$ cat src/rtl/accum_pkg.sv
// Shared types and saturation helpers for the frame accumulator.
package accum_pkg;

  typedef enum logic [1:0] {
    ST_IDLE,
    ST_RUN,
    ST_DONE
  } state_e;

  localparam int MAXW = 64;

  function automatic logic [MAXW-1:0] sat_max(input int n);
    return (MAXW'(1) << (n - 1)) - MAXW'(1);
  endfunction

  function automatic logic [MAXW-1:0] sat_min(input int n);
    return MAXW'(1) << (n - 1);
  endfunction

endpackage

$ cat src/rtl/accum_frame_n_if.sv
// Sample input and frame result bundle for accum_frame_n.
interface accum_frame_n_if #(
  parameter int N   = 8,
  parameter int LEN = 16
);
  localparam int CW = $clog2(LEN + 1);

  logic          start;
  logic          in_valid;
  logic [N-1:0]  data;
  logic          sub;
  logic          sat;
  logic [N-1:0]  acc;
  logic          carry;
  logic          overflow;
  logic [CW-1:0] count;
  logic          busy;
  logic          done;

  modport master (
    output start, in_valid, data, sub, sat,
    input  acc, carry, overflow, count, busy, done
  );

  modport slave (
    input  start, in_valid, data, sub, sat,
    output acc, carry, overflow, count, busy, done
  );

endinterface

$ cat src/rtl/add_sub_n.sv
// Ripple add/subtract built from a full_adder chain, with
// carry-out and signed-overflow flags.
module full_adder (
  input  logic a,
  input  logic b,
  input  logic ci,
  output logic s,
  output logic co
);
  assign s  = a ^ b ^ ci;
  assign co = (a & b) | (ci & (a ^ b));
endmodule

module add_sub_n #(
  parameter int N = 8
) (
  input  logic [N-1:0] a,
  input  logic [N-1:0] b,
  input  logic         sub,
  output logic [N-1:0] s,
  output logic         cout,
  output logic         ovf
);
  logic [N-1:0] be;
  logic [N:0]   c;

  // Subtract as a + ~b + 1
  assign be   = b ^ {N{sub}};
  assign c[0] = sub;

  for (genvar i = 0; i < N; i++) begin : g_fa
    full_adder u_fa (
      .a  (a[i]),
      .b  (be[i]),
      .ci (c[i]),
      .s  (s[i]),
      .co (c[i+1])
    );
  end

  assign cout = c[N];
  assign ovf  = (a[N-1] == be[N-1]) && (s[N-1] != a[N-1]);

endmodule

$ cat src/rtl/accum_frame_n.sv
// Frame-based signed accumulator: LEN samples per frame,
// add/sub, wrap/saturate, sticky overflow, done pulse.
module accum_frame_n
  import accum_pkg::*;
#(
  parameter int N   = 8,
  parameter int LEN = 16
) (
  input  logic          clk,
  input  logic          aclr,
  accum_frame_n_if.slave bus
);
  localparam int CW = $clog2(LEN + 1);
  localparam logic [CW-1:0] LAST = CW'(LEN - 1);
  localparam logic [N-1:0]  SMAX = N'(sat_max(N));
  localparam logic [N-1:0]  SMIN = N'(sat_min(N));

  state_e        st_q, st_d;
  logic [N-1:0]  acc_q, acc_d;
  logic          carry_q, carry_d;
  logic          ovf_q, ovf_d;
  logic [CW-1:0] cnt_q, cnt_d;

  logic [N-1:0]  sum;
  logic          cout;
  logic          ovf;
  logic          take;

  add_sub_n #(.N(N)) u_as (
    .a    (acc_q),
    .b    (bus.data),
    .sub  (bus.sub),
    .s    (sum),
    .cout (cout),
    .ovf  (ovf)
  );

  // Restart wins over a coincident sample
  assign take = (st_q == ST_RUN) && bus.in_valid && !bus.start;

  always_ff @(posedge clk or negedge aclr) begin
    if (!aclr) st_q <= ST_IDLE;
    else       st_q <= st_d;
  end

  always_comb begin
    st_d = st_q;
    unique case (st_q)
      ST_IDLE: if (bus.start) st_d = ST_RUN;
      ST_RUN:  if (take && cnt_q == LAST) st_d = ST_DONE;
      ST_DONE: st_d = bus.start ? ST_RUN : ST_IDLE;
      default: st_d = ST_IDLE;
    endcase
  end

  always_comb begin
    acc_d   = acc_q;
    carry_d = carry_q;
    ovf_d   = ovf_q;
    cnt_d   = cnt_q;
    unique case (1'b1)
      bus.start: begin
        acc_d   = '0;
        carry_d = 1'b0;
        ovf_d   = 1'b0;
        cnt_d   = '0;
      end
      take: begin
        if (bus.sat && ovf) acc_d = acc_q[N-1] ? SMIN : SMAX;
        else                acc_d = sum;
        carry_d = cout;
        ovf_d   = ovf_q | ovf;
        cnt_d   = cnt_q + CW'(1);
      end
      default: ;
    endcase
  end

  always_ff @(posedge clk or negedge aclr) begin
    if (!aclr) begin
      acc_q   <= '0;
      carry_q <= 1'b0;
      ovf_q   <= 1'b0;
      cnt_q   <= '0;
    end else begin
      acc_q   <= acc_d;
      carry_q <= carry_d;
      ovf_q   <= ovf_d;
      cnt_q   <= cnt_d;
    end
  end

  always_comb begin
    bus.acc      = acc_q;
    bus.carry    = carry_q;
    bus.overflow = ovf_q;
    bus.count    = cnt_q;
    bus.busy     = (st_q == ST_RUN);
    bus.done     = (st_q == ST_DONE);
  end

endmodule

$ cat src/flat_wrapper.sv
// flat-port wrapper written by rule: the top's interface ports become plain ports
module accum_frame_n_flat import accum_pkg::*;
#(
  parameter int N   = 8,
  parameter int LEN = 16
)
  (clk, aclr, bus_start, bus_in_valid, bus_data, bus_sub, bus_sat, bus_acc, bus_carry, bus_overflow, bus_count, bus_busy, bus_done);
  accum_frame_n_if #(.N(N), .LEN(LEN)) bus_i ();
  input  logic clk;
  input  logic aclr;
  input wire logic [$bits(bus_i.start)-1:0] bus_start;
  input wire logic [$bits(bus_i.in_valid)-1:0] bus_in_valid;
  input wire logic [$bits(bus_i.data)-1:0] bus_data;
  input wire logic [$bits(bus_i.sub)-1:0] bus_sub;
  input wire logic [$bits(bus_i.sat)-1:0] bus_sat;
  output wire logic [$bits(bus_i.acc)-1:0] bus_acc;
  output wire logic [$bits(bus_i.carry)-1:0] bus_carry;
  output wire logic [$bits(bus_i.overflow)-1:0] bus_overflow;
  output wire logic [$bits(bus_i.count)-1:0] bus_count;
  output wire logic [$bits(bus_i.busy)-1:0] bus_busy;
  output wire logic [$bits(bus_i.done)-1:0] bus_done;
  assign bus_i.start = bus_start;
  assign bus_i.in_valid = bus_in_valid;
  assign bus_i.data = bus_data;
  assign bus_i.sub = bus_sub;
  assign bus_i.sat = bus_sat;
  assign bus_acc = bus_i.acc;
  assign bus_carry = bus_i.carry;
  assign bus_overflow = bus_i.overflow;
  assign bus_count = bus_i.count;
  assign bus_busy = bus_i.busy;
  assign bus_done = bus_i.done;
  accum_frame_n #(.N(N), .LEN(LEN)) u_core (.clk(clk), .aclr(aclr), .bus(bus_i));
endmodule
$ cat config.mk
export PLATFORM = asap7
export DESIGN_NAME = accum_frame_n_flat
export DESIGN_NICKNAME = d
export VERILOG_FILES = /design/src/rtl/accum_pkg.sv /design/src/rtl/accum_frame_n_if.sv /design/src/rtl/add_sub_n.sv /design/src/rtl/accum_frame_n.sv /design/src/flat_wrapper.sv
export SDC_FILE = /design/constraint.sdc
export NUM_CORES = 1
export LEC_CHECK = 0
export BUFFER_PORTS_ARGS = -buffer_cell BUFx4_ASAP7_75t_R
export CAP_MARGIN = 20
export CORE_MARGIN = 1
export CORE_UTILIZATION = 50
export CORNER = BC
export DETAILED_ROUTE_END_ITERATION = 8
export PLACE_DENSITY = 0.85
export SLEW_MARGIN = 15
export SYNTH_ARGS = -nofsm -noshare
export SYNTH_HDL_FRONTEND = slang
export SYNTH_SLANG_ARGS = --single-unit
$ cat constraint.sdc
# times in ps, capacitances in fF
create_clock -name clk -period 430 [get_ports clk]
set_input_delay 64.5 -clock clk [delete_from_list [all_inputs] [get_ports clk]]
set_output_delay 64.5 -clock clk [all_outputs]
set_load 1 [all_outputs]
==> results of run 1 <==
registers in the layout (all words and copies together), names as in the netlist:
name / flops
u_core.bus.acc: 8
u_core.bus.carry: 1
u_core.bus.count: 5
u_core.bus.overflow: 1
u_core.st_q: 2
logic make-up (layout without fill, tap and decap cells):
| group | Yosys count | count (layout) | share of synthesized area |
|---|---|---|---|
| and+or+nand+nor | 30 | 30 | 0.163 |
| other | 1 | 17 | 0.00243 |
| AOI/OAI and AO/OA | 23 | 23 | 0.169 |
| adders and majority gates | 7 | 7 | 0.0793 |
| buffers and inverters | 45 | 67 | 0.138 |
| xor gates and xnor gates | 10 | 10 | 0.0898 |
| DFF | 17 | 17 | 0.358 |
through the flow:
step                utilization  instance area (sq um)  total power, mW  hold slack (ps)  setup slack, ps
floorplan                     -                   18.7            0.118             38.3             61.4
global placement          0.653                   22.0            0.132             39.5             33.1
detailed placement        0.653                   22.0            0.134             40.1             25.0
CTS                       0.661                   22.3            0.164             32.2             41.5
global route              0.661                   22.3            0.170             31.6             23.6
finish                    0.661                   22.3            0.163             32.1             41.7
power breakdown:
group	leakage [nW]	switching, mW	internal (mW)
combinational	9.61	0.0360	0.0405
sequential	1.82	0.00774	0.0481
clock	0.174	0.0186	0.0124
total	11.6	0.0622	0.101
layer usage:
metal / vias up / routed length, um
M1: 458 / -
M2: 669 / 110
M3: 60 / 176
M4: 15 / 27
M5: 0 / 14
M6: 0 / 0
M7: - / 0
cell type report:
cell class	count	area, sq um
inverter	33	1.47
multi-input combinational	70	9.04
tie	17	0.744
fill	203	11.4
tap	42	1.22
sequential	17	6.44
clock buffer	4	0.292
timing repair buffer	30	3.06
path summary, 6_finish.rpt:
check,cells past startpoint,end,slack [ps],from
worst max-delay path,17,u_core.bus.acc[5],42,u_core.bus.acc[0]
worst min-delay path,1,u_core.bus.acc[6],32,aclr
worst max register to register,17,u_core.bus.acc[5],42,u_core.bus.acc[0]
worst min register to register,1,u_core.bus.overflow,40,u_core.bus.overflow
max in group asynchronous,1,u_core.bus.carry,385,aclr
min in group clk,1,u_core.bus.overflow,40,u_core.bus.overflow
cells in the final DEF (no fill, tap or decap):
cell type / n
AND2x2: 9
AND2x4: 1
AND3x1: 3
AND4x1: 1
AND5x1: 1
AO21x1: 3
AO221x2: 1
AOI211x1: 7
AOI21x1: 2
BUFx2: 4
BUFx4: 30
DFFASRHQNx1: 17
FAx1: 7
INVx1: 31
INVx2: 2
NAND2x1: 2
NAND2x2: 1
NOR2x1: 1
NOR3x1: 1
OA211x2: 6
OA21x2: 2
OA22x2: 1
OAI21x1: 1
OR3x1: 5
OR3x2: 1
OR4x1: 3
OR5x1: 1
TIEHIx1: 17
XNOR2x2: 8
XOR2x1: 1
XOR2x2: 1
worst reg2reg max path: stages, from the launching register on:
cell	delay, ps
DFFASRHQNx1	55
INVx1	15
AND2x2	16
AO21x1	16
FAx1	23
FAx1	23
INVx1	12
FAx1	17
INVx1	13
FAx1	17
INVx1	13
FAx1	18
INVx1	13
FAx1	26
INVx1	20
AND4x1	33
OA211x2	33
AOI211x1	11
==> impl_metrics.yaml, run 1 <==
run_status:
  outcome: "finished clean"
worst_setup_path:
  crit_type: "flop to flop"
  cp.arrival_ps: 407
  cp-start-kind: "flop"
  cp_max_fo: 9
  required_ps: 449
  path_delay_family: "adder cells"
  slowest_stage: "DFFASRHQNx1"
  crit_buf_inv: 6
  path_cells: "INVx1 > AND2x2 > AO21x1 > FAx1 > FAx1 > INVx1 > FAx1 > INVx1 > FAx1 > INVx1 > FAx1 > INVx1 > FAx1 > INVx1 > AND4x1 > OA211x2 > AOI211x1"
  max_stage_delay_ps: 55
  endpoint_kind: "flop"
synth:
  yosysWarnings: 1
  ys_ff_latch: 17
  netlist_instances: 133
  synth_area_per_cell_sq_um: 0.135
  synth.area.top_cells: "DFFASRHQNx1 36%, FAx1 7.9%, INVx1 7.5%, XNOR2x2 7.1%, AOI211x1 6.8%"
  post-synth-top-count-cell: "INVx1"
  dominantRegCellSynth: "DFFASRHQNx1"
  yosys.area.top_type: "DFFASRHQNx1"
  synth_area_sq_um: 18.0
  synth_top_area_frac: 0.358
  ys_async_sr_fraction: 1.00
  synth_common_cells: "31 x INVx1, 17 x DFFASRHQNx1, 10 x BUFx2, 9 x AND2x2, 8 x XNOR2x2"
  netlist-cell-type-count: 31
  ys_seq_area_frac: 0.358
timing:
  tightest_slew_ps: 88.2
  fin_crit_sh: 0.903
  fin_skew_ps: 2.10
  post-route-min-period_ps: 388
  finalSetupViolCount: 0
  relSlewSlack: 0.724
  slew_viol_final: 0
  finalHoldViolations: 0
  rsz0062_at_grt: "no"
  final.setup.tns_ps: 0
  timing.fmax_mhz: 2580
finish:
  area.growth.synth_to_final_pct: 23.6
  antenna_cells: 0
  fin_nets: 193
  drive_gt1_frac: 0.392
  fin_cells: 213
clock_tree:
  clk_latency_ps: 33
  cts_tree: "built"
  cts.reportedPaths.clkPinSlew_ps: 21
  cts_resized: 0
  htreeDepth: 1
  cts_hold_buf: 0
  clockRootBuffer: "BUFx2"
  cts_buffers: 3
  post_cts.repair.setup_buffers: 0
  cts.sinks: 17
  clock_path_buffers: 2
place:
  gp_congestion: 0.510
  port_buffers: 30
  post-dp-hpwl_um: 260
  place_inst: 209
grt:
  gr-usage-m3: 0.148
  grt_busiest_layer: "M3"
  grt_max_degree: 18
  grt_pass1_vias: 1272
  grtUsageTotal: 0.0668
  grt_util_m4: 0.0195
  grt-ovfl-total: 0
  use_m2: 0.133
  grt_pass1_wl_um: 562
flow_run:
  drv_cap: 0
die:
  die_y_um: 8.00
  die_w_um: 8.00
  core_region_area_sq_um: 33.7
  die_area_sq_um: 64.0
  rows: 21
  start_util: 0.535
  io_pins: 31
routing:
  totalWireLength_um: 327
  post_drt_wl_per_cell_um: 1.54
  drtAntennaViolNets: 0
  dr_total_vias: 1202
  first_pass_iters: 2
  drt-initial-drc-count: 41
  drcViolationCount: 0
  viasPerCell: 5.64
power_and_ir_drop:
  p_leak_nw: 11.6
  peakVddDrop_uv: 1850
  power_density_nw_per_um2: 7330
hold_path:
  hold_path.class: "input port to asynchronous set/reset pin"
No activity file was read; power rests on OpenSTA's default activity.
==> inputs of run 2 (changes only) <==
- clock period: 430 -> 378 ps (I/O delays scaled with it)
==> run 2 against run 1 <==
  * Sequential power increased by 13%
  * Register-to-register slack lost 27 ps
  * First-iteration DRC count fell by 29%
  * Largest power group unchanged
  * Final cell count up 1.4%
  * Critical path depth up 1
  * Die area stayed put
  * Flip-flop and latch count stayed put
  * Routed wire length decreased by 0.92%
  * Fmax grew 7.0%
==> impl_metrics.yaml, run 2 (same netlist as run 1, synthesis figures left out) <==
run_status:
  outcome: "finished clean"
routing:
  viasPerCell: 5.50
  drcViolationCount: 0
  post_drt_wl_per_cell_um: 1.50
  first_pass_iters: 2
  wl_m2_um: 112
  wl_m4_um: 28
  dr_total_vias: 1188
  totalWireLength_um: 324
  drt-initial-drc-count: 29
  route.m3.wl_um: 168
  drtAntennaViolNets: 0
finish:
  fillers: 185
  largest_reg_flops: 8
  antenna_cells: 0
  final_common_cell: "INVx1"
  area.growth.synth_to_final_pct: 25.2
  fin_cells: 216
  final_cell_mix: "31 x INVx1, 30 x BUFx4, 17 x DFFASRHQNx1, 17 x TIEHIx1, 9 x AND2x2"
  fin_nets: 196
  drive_gt1_frac: 0.408
  multi_input_area_sq_um: 9.05
  seqCellArea_sq_um: 6.44
worst_setup_path:
  crit_type: "flop to flop"
  cp_max_fo: 3
  endpoint_kind: "flop"
  cp-start-kind: "flop"
  cp.arrival_ps: 382
  slowest_stage: "DFFASRHQNx1"
  required_ps: 397
  startpoint: "u_core.bus.acc[0]"
  max_stage_delay_ps: 46
  r2r_start: "u_core.bus.acc[0]"
  crit_buf_inv: 7
  path_delay_family: "adder cells"
  path_cells: "INVx1 > AND2x2 > AO21x1 > FAx1 > FAx1 > INVx1 > FAx1 > INVx1 > FAx1 > INVx1 > FAx1 > INVx1 > FAx1 > INVx1 > FAx1 > INVx1 > OR4x1 > AOI21x1"
place:
  dp_slack_ps: -13.3
  post-dp-hpwl_um: 260
  port_buffers: 30
  place_inst: 212
  gp_congestion: 0.523
timing:
  finalSetupViolCount: 0
  slew_viol_final: 0
  rsz0062_at_grt: "yes"
  timing.fmax_mhz: 2750
  tightest_slew_ps: 87.0
  fin_ws_ps: 15.0
  fin_skew_ps: 2.49
  post-route-min-period_ps: 363
  finalHoldViolations: 0
  relSlewSlack: 0.728
  fin_crit_sh: 0.960
power_and_ir_drop:
  comb_power_share: 0.473
  p_leak_nw: 11.9
  switching_share: 0.378
  power_mw: 0.187
  p_int_mw: 0.116
  power_density_nw_per_um2: 8290
  peakVddDrop_uv: 2350
  p_switching_mw: 0.0708
  p_clk_frac: 0.190
  pwr-share-seq: 0.337
grt:
  grt_pass1_vias: 1289
  grt_max_degree: 18
  grt_pass1_wl_um: 575
  grt-ovfl-total: 0
  grtUsageTotal: 0.0681
clock_tree:
  cts_buffers: 3
  cts_tree: "built"
  clock_path_buffers: 2
  htreeDepth: 1
  post_cts.repair.setup_buffers: 0
  cts.reportedPaths.clkPinSlew_ps: 22
  clk_latency_ps: 33
  clockRootBuffer: "BUFx2"
  cts.sinks: 17
die:
  io_pins: 31
  die_w_um: 8.00
  die_area_sq_um: 64.0
  rows: 21
  start_util: 0.535
  die_y_um: 8.00
  core_region_area_sq_um: 33.7
hold_path:
  hold_path.class: "input port to asynchronous set/reset pin"
flow_run:
  drv_cap: 0
-- run 2: changes by cell type in the layout (fill, tap and decap cells not counted), sizes merged --
cell / before / now
BUF: 34 / 37
-- run 2: final timing paths --
check	to	slack (ps)	cells after the start
worst max-delay path	u_core.bus.acc[7]	15	18
worst min-delay path	u_core.bus.acc[6]	24	1
worst max register to register	u_core.bus.acc[7]	15	18
worst min register to register	u_core.bus.overflow	40	1
max in group asynchronous	u_core.bus.count[3]	342	1
min in group clk	u_core.bus.overflow	40	1
-- run 2: power by group through the flow --
stage	Sequential (mW)	Clock, mW	Combinational (mW)
finish	0.0630	0.0356	0.0885
detailed placement	0.0646	0	0.0886
global route	0.0635	0.0379	0.0929
floorplan	0.0641	0	0.0700
CTS	0.0631	0.0364	0.0892
global placement	0.0643	0	0.0871
-- run 2: through the flow --
| stage | setup TNS [ps] | hold slack [ps] | util | cell area (sq um) |
|---|---|---|---|---|
| floorplan | 0 | 38.3 | - | 18.7 |
| global placement | -32.7 | 39.5 | 0.661 | 22.2 |
| detailed placement | -90.9 | 40.3 | 0.661 | 22.2 |
| CTS | 0 | 23.8 | 0.669 | 22.5 |
| global route | -5.53 | 23.1 | 0.670 | 22.6 |
| finish | 0 | 24.2 | 0.670 | 22.6 |
-- run 2: layer usage --
| metal | vias up | GRT usage | share of wire |
|---|---|---|---|
| M6 | 0 | 0 | 0 |
| M2 | 649 | 0.141 | 0.35 |
| M3 | 59 | 0.143 | 0.52 |
| M7 | - | 0 | 0 |
| M1 | 464 | - | - |
| M5 | 0 | 0.0283 | 0.046 |
| M4 | 16 | 0.0207 | 0.086 |
-- run 2: area by class of cell --
cell class,instances,area share
tap,42,0.0543
timing repair buffer,33,0.147
multi-input combinational,70,0.401
clock buffer,4,0.0129
tie,17,0.0330
inverter,33,0.0653
sequential,17,0.286
-- run 2: repair_timing --
action                     CTS  global route
gates resized for setup      0             1
hold buffers                 0             0
hold endpoints to repair     0             0
setup endpoints to repair    0             8
==> inputs of run 3 (changes only) <==
- CORE_ASPECT_RATIO: default -> 1.2
==> run 3 against run 2 <==
  * Global-route usage is 0.49 points lower
  * Routed wire length down 4.6%
  * Non-clock buffer count increased by 1
  * Design area rose by 1.2%
  * Worst setup slack improved by 1.2 ps
  * Fmax rose by 0.34%
  * Clock skew fell by 0.29 ps
  * Count of clock-buffer cells in the layout did not move
  * Via count up 1.0%
  * Register-to-register slack about the same
  * Sequential share of layout area shrank 0.33 points
  * Largest power group unchanged
==> impl_metrics.yaml, run 3 (same netlist as run 1, synthesis figures left out) <==
run_status:
  outcome: "finished clean"
timing:
  fin_crit_sh: 0.957
  post-route-min-period_ps: 362
  slew_viol_final: 0
  tightest_slew_ps: 86.9
  finalSetupViolCount: 0
  final.setup.tns_ps: 0
  hold_slack_ps: 25.2
  finalHoldViolations: 0
  relSlewSlack: 0.728
  rsz0062_at_grt: "yes"
  timing.fmax_mhz: 2760
  fin_skew_ps: 2.20
power_and_ir_drop:
  comb_power_share: 0.477
  pwr-share-seq: 0.337
  p_int_mw: 0.117
  switching_share: 0.374
  p_leak_nw: 11.9
  power_density_nw_per_um2: 8190
  p_switching_mw: 0.0700
  peakVddDrop_uv: 2960
  p_clk_frac: 0.186
worst_setup_path:
  crit_type: "flop to flop"
  r2r_end: "u_core.bus.acc[7]"
  cp-start-kind: "flop"
  ff2ff_path_depth: 18
  max_stage_delay_ps: 46
  worstSetupEndpoint: "u_core.bus.acc[7]"
  cp_max_fo: 3
  path_cells: "INVx1 > AND2x2 > AO21x1 > FAx1 > FAx1 > INVx1 > FAx1 > INVx1 > FAx1 > INVx1 > FAx1 > INVx1 > FAx1 > INVx1 > FAx1 > INVx1 > OR4x1 > AOI21x1"
  endpoint_kind: "flop"
  rrSetupSlack_ps: 16
  cp.arrival_ps: 383
  required_ps: 399
  startpoint: "u_core.bus.acc[0]"
  r2r_start: "u_core.bus.acc[0]"
  slowest_stage: "DFFASRHQNx1"
finish:
  fin_cells: 223
  fin_util: 0.646
  antenna_cells: 0
  area.growth.synth_to_final_pct: 26.6
  final_common_cell: "INVx1"
  drive_gt1_frac: 0.411
  fin_nets: 197
  final_cell_mix: "31 x INVx1, 30 x BUFx4, 17 x DFFASRHQNx1, 17 x TIEHIx1, 9 x AND2x2"
  fillers: 195
  largest_reg_flops: 8
routing:
  drtAntennaViolNets: 0
  dr_total_vias: 1200
  viasPerCell: 5.38
  totalWireLength_um: 309
  post_drt_wl_per_cell_um: 1.39
  first_pass_iters: 2
  drcViolationCount: 0
  drt-initial-drc-count: 15
flow_run:
  drv_cap: 0
die:
  core_region_area_sq_um: 35.3
  start_util: 0.510
  io_pins: 31
  die_w_um: 7.48
  rows: 24
  die_area_sq_um: 64.1
  die_y_um: 8.58
place:
  post-dp-hpwl_um: 253
  port_buffers: 30
  place_inst: 218
  gp_congestion: 0.517
grt:
  grt-ovfl-total: 0
  grt_pass1_vias: 1195
  grt_max_degree: 18
  grt_pass1_wl_um: 536
  grtUsageTotal: 0.0632
clock_tree:
  cts_buffers: 3
  cts.reportedPaths.clkPinSlew_ps: 21
  htreeDepth: 1
  cts_tree: "built"
  cts.sinks: 17
  clock_path_buffers: 2
  clockRootBuffer: "BUFx2"
  clk_latency_ps: 32
hold_path:
  hold_path.class: "input port to asynchronous set/reset pin"
## run 3: changes by cell type in the layout (fill, tap and decap cells not counted), sizes merged
cell,change
BUF,+1
## run 3: power by group through the flow
stage | clock network, mW | registers [mW] | logic (mW)
final | 0.0348 | 0.0629 | 0.0893
after CTS | 0.0356 | 0.0630 | 0.0888
after global placement | 0 | 0.0643 | 0.0869
after floorplan | 0 | 0.0641 | 0.0700
after detailed placement | 0 | 0.0645 | 0.0884
after global routing | 0.0370 | 0.0635 | 0.0937
## run 3: stage by stage
step	worst slack, ps	power [mW]	instance area, sq um
2_1_floorplan	17.2	0.134	18.7
3_3_place_gp	-6.08	0.151	22.4
3_5_place_dp	-13.7	0.153	22.4
4_1_cts	4.65	0.187	22.7
5_1_grt	-0.165	0.194	22.8
6_report	16.2	0.187	22.8
## run 3: what timing repair did
| action | in CTS | in global routing |
|---|---|---|
| setup buffers | 0 | 1 |
| setup endpoints to repair | 0 | 7 |
| hold buffers | 0 | 0 |
| gates resized for setup | 0 | 1 |
## run 3: layout make-up
type	count	area, sq um	share of cell area
multi-input combinational	70	9.05	0.397
sequential	17	6.44	0.282
timing repair buffer	34	3.41	0.150
inverter	33	1.47	0.0645
tap	48	1.40	0.0613
tie	17	0.744	0.0326
clock buffer	4	0.292	0.0128
## run 3: worst max-delay path: cells and delay by family, from the launching register on
kind	cells	cell delay, ps
AO/OA/AOI/OAI	2	23
buffers and inverters	7	93
flip-flops	1	46
adder cells (fa/ha/maj)	7	147
AND/OR/NAND/NOR	2	40
## run 3: how the worst min path moves through the flow
stage	endpoint	slack, ps	depth (start not counted)
2_1_floorplan	u_core.bus.overflow	38	1
5_1_grt	u_core.bus.overflow	24	1
3_3_place_gp	u_core.bus.overflow	39	1
3_5_place_dp	u_core.bus.overflow	40	1
4_1_cts	u_core.bus.overflow	25	1
6_report	u_core.bus.overflow	25	1
## run 3: metal layers
| metal | vias to the layer above | global-route usage | routed length, um |
|---|---|---|---|
| M2 | 648 | 0.129 | 106 |
| M1 | 466 | - | - |
| M5 | 0 | 0.0210 | 11 |
| M6 | 0 | 0 | 0 |
| M7 | - | 0 | 0 |
| M3 | 70 | 0.133 | 161 |
| M4 | 16 | 0.0228 | 31 |
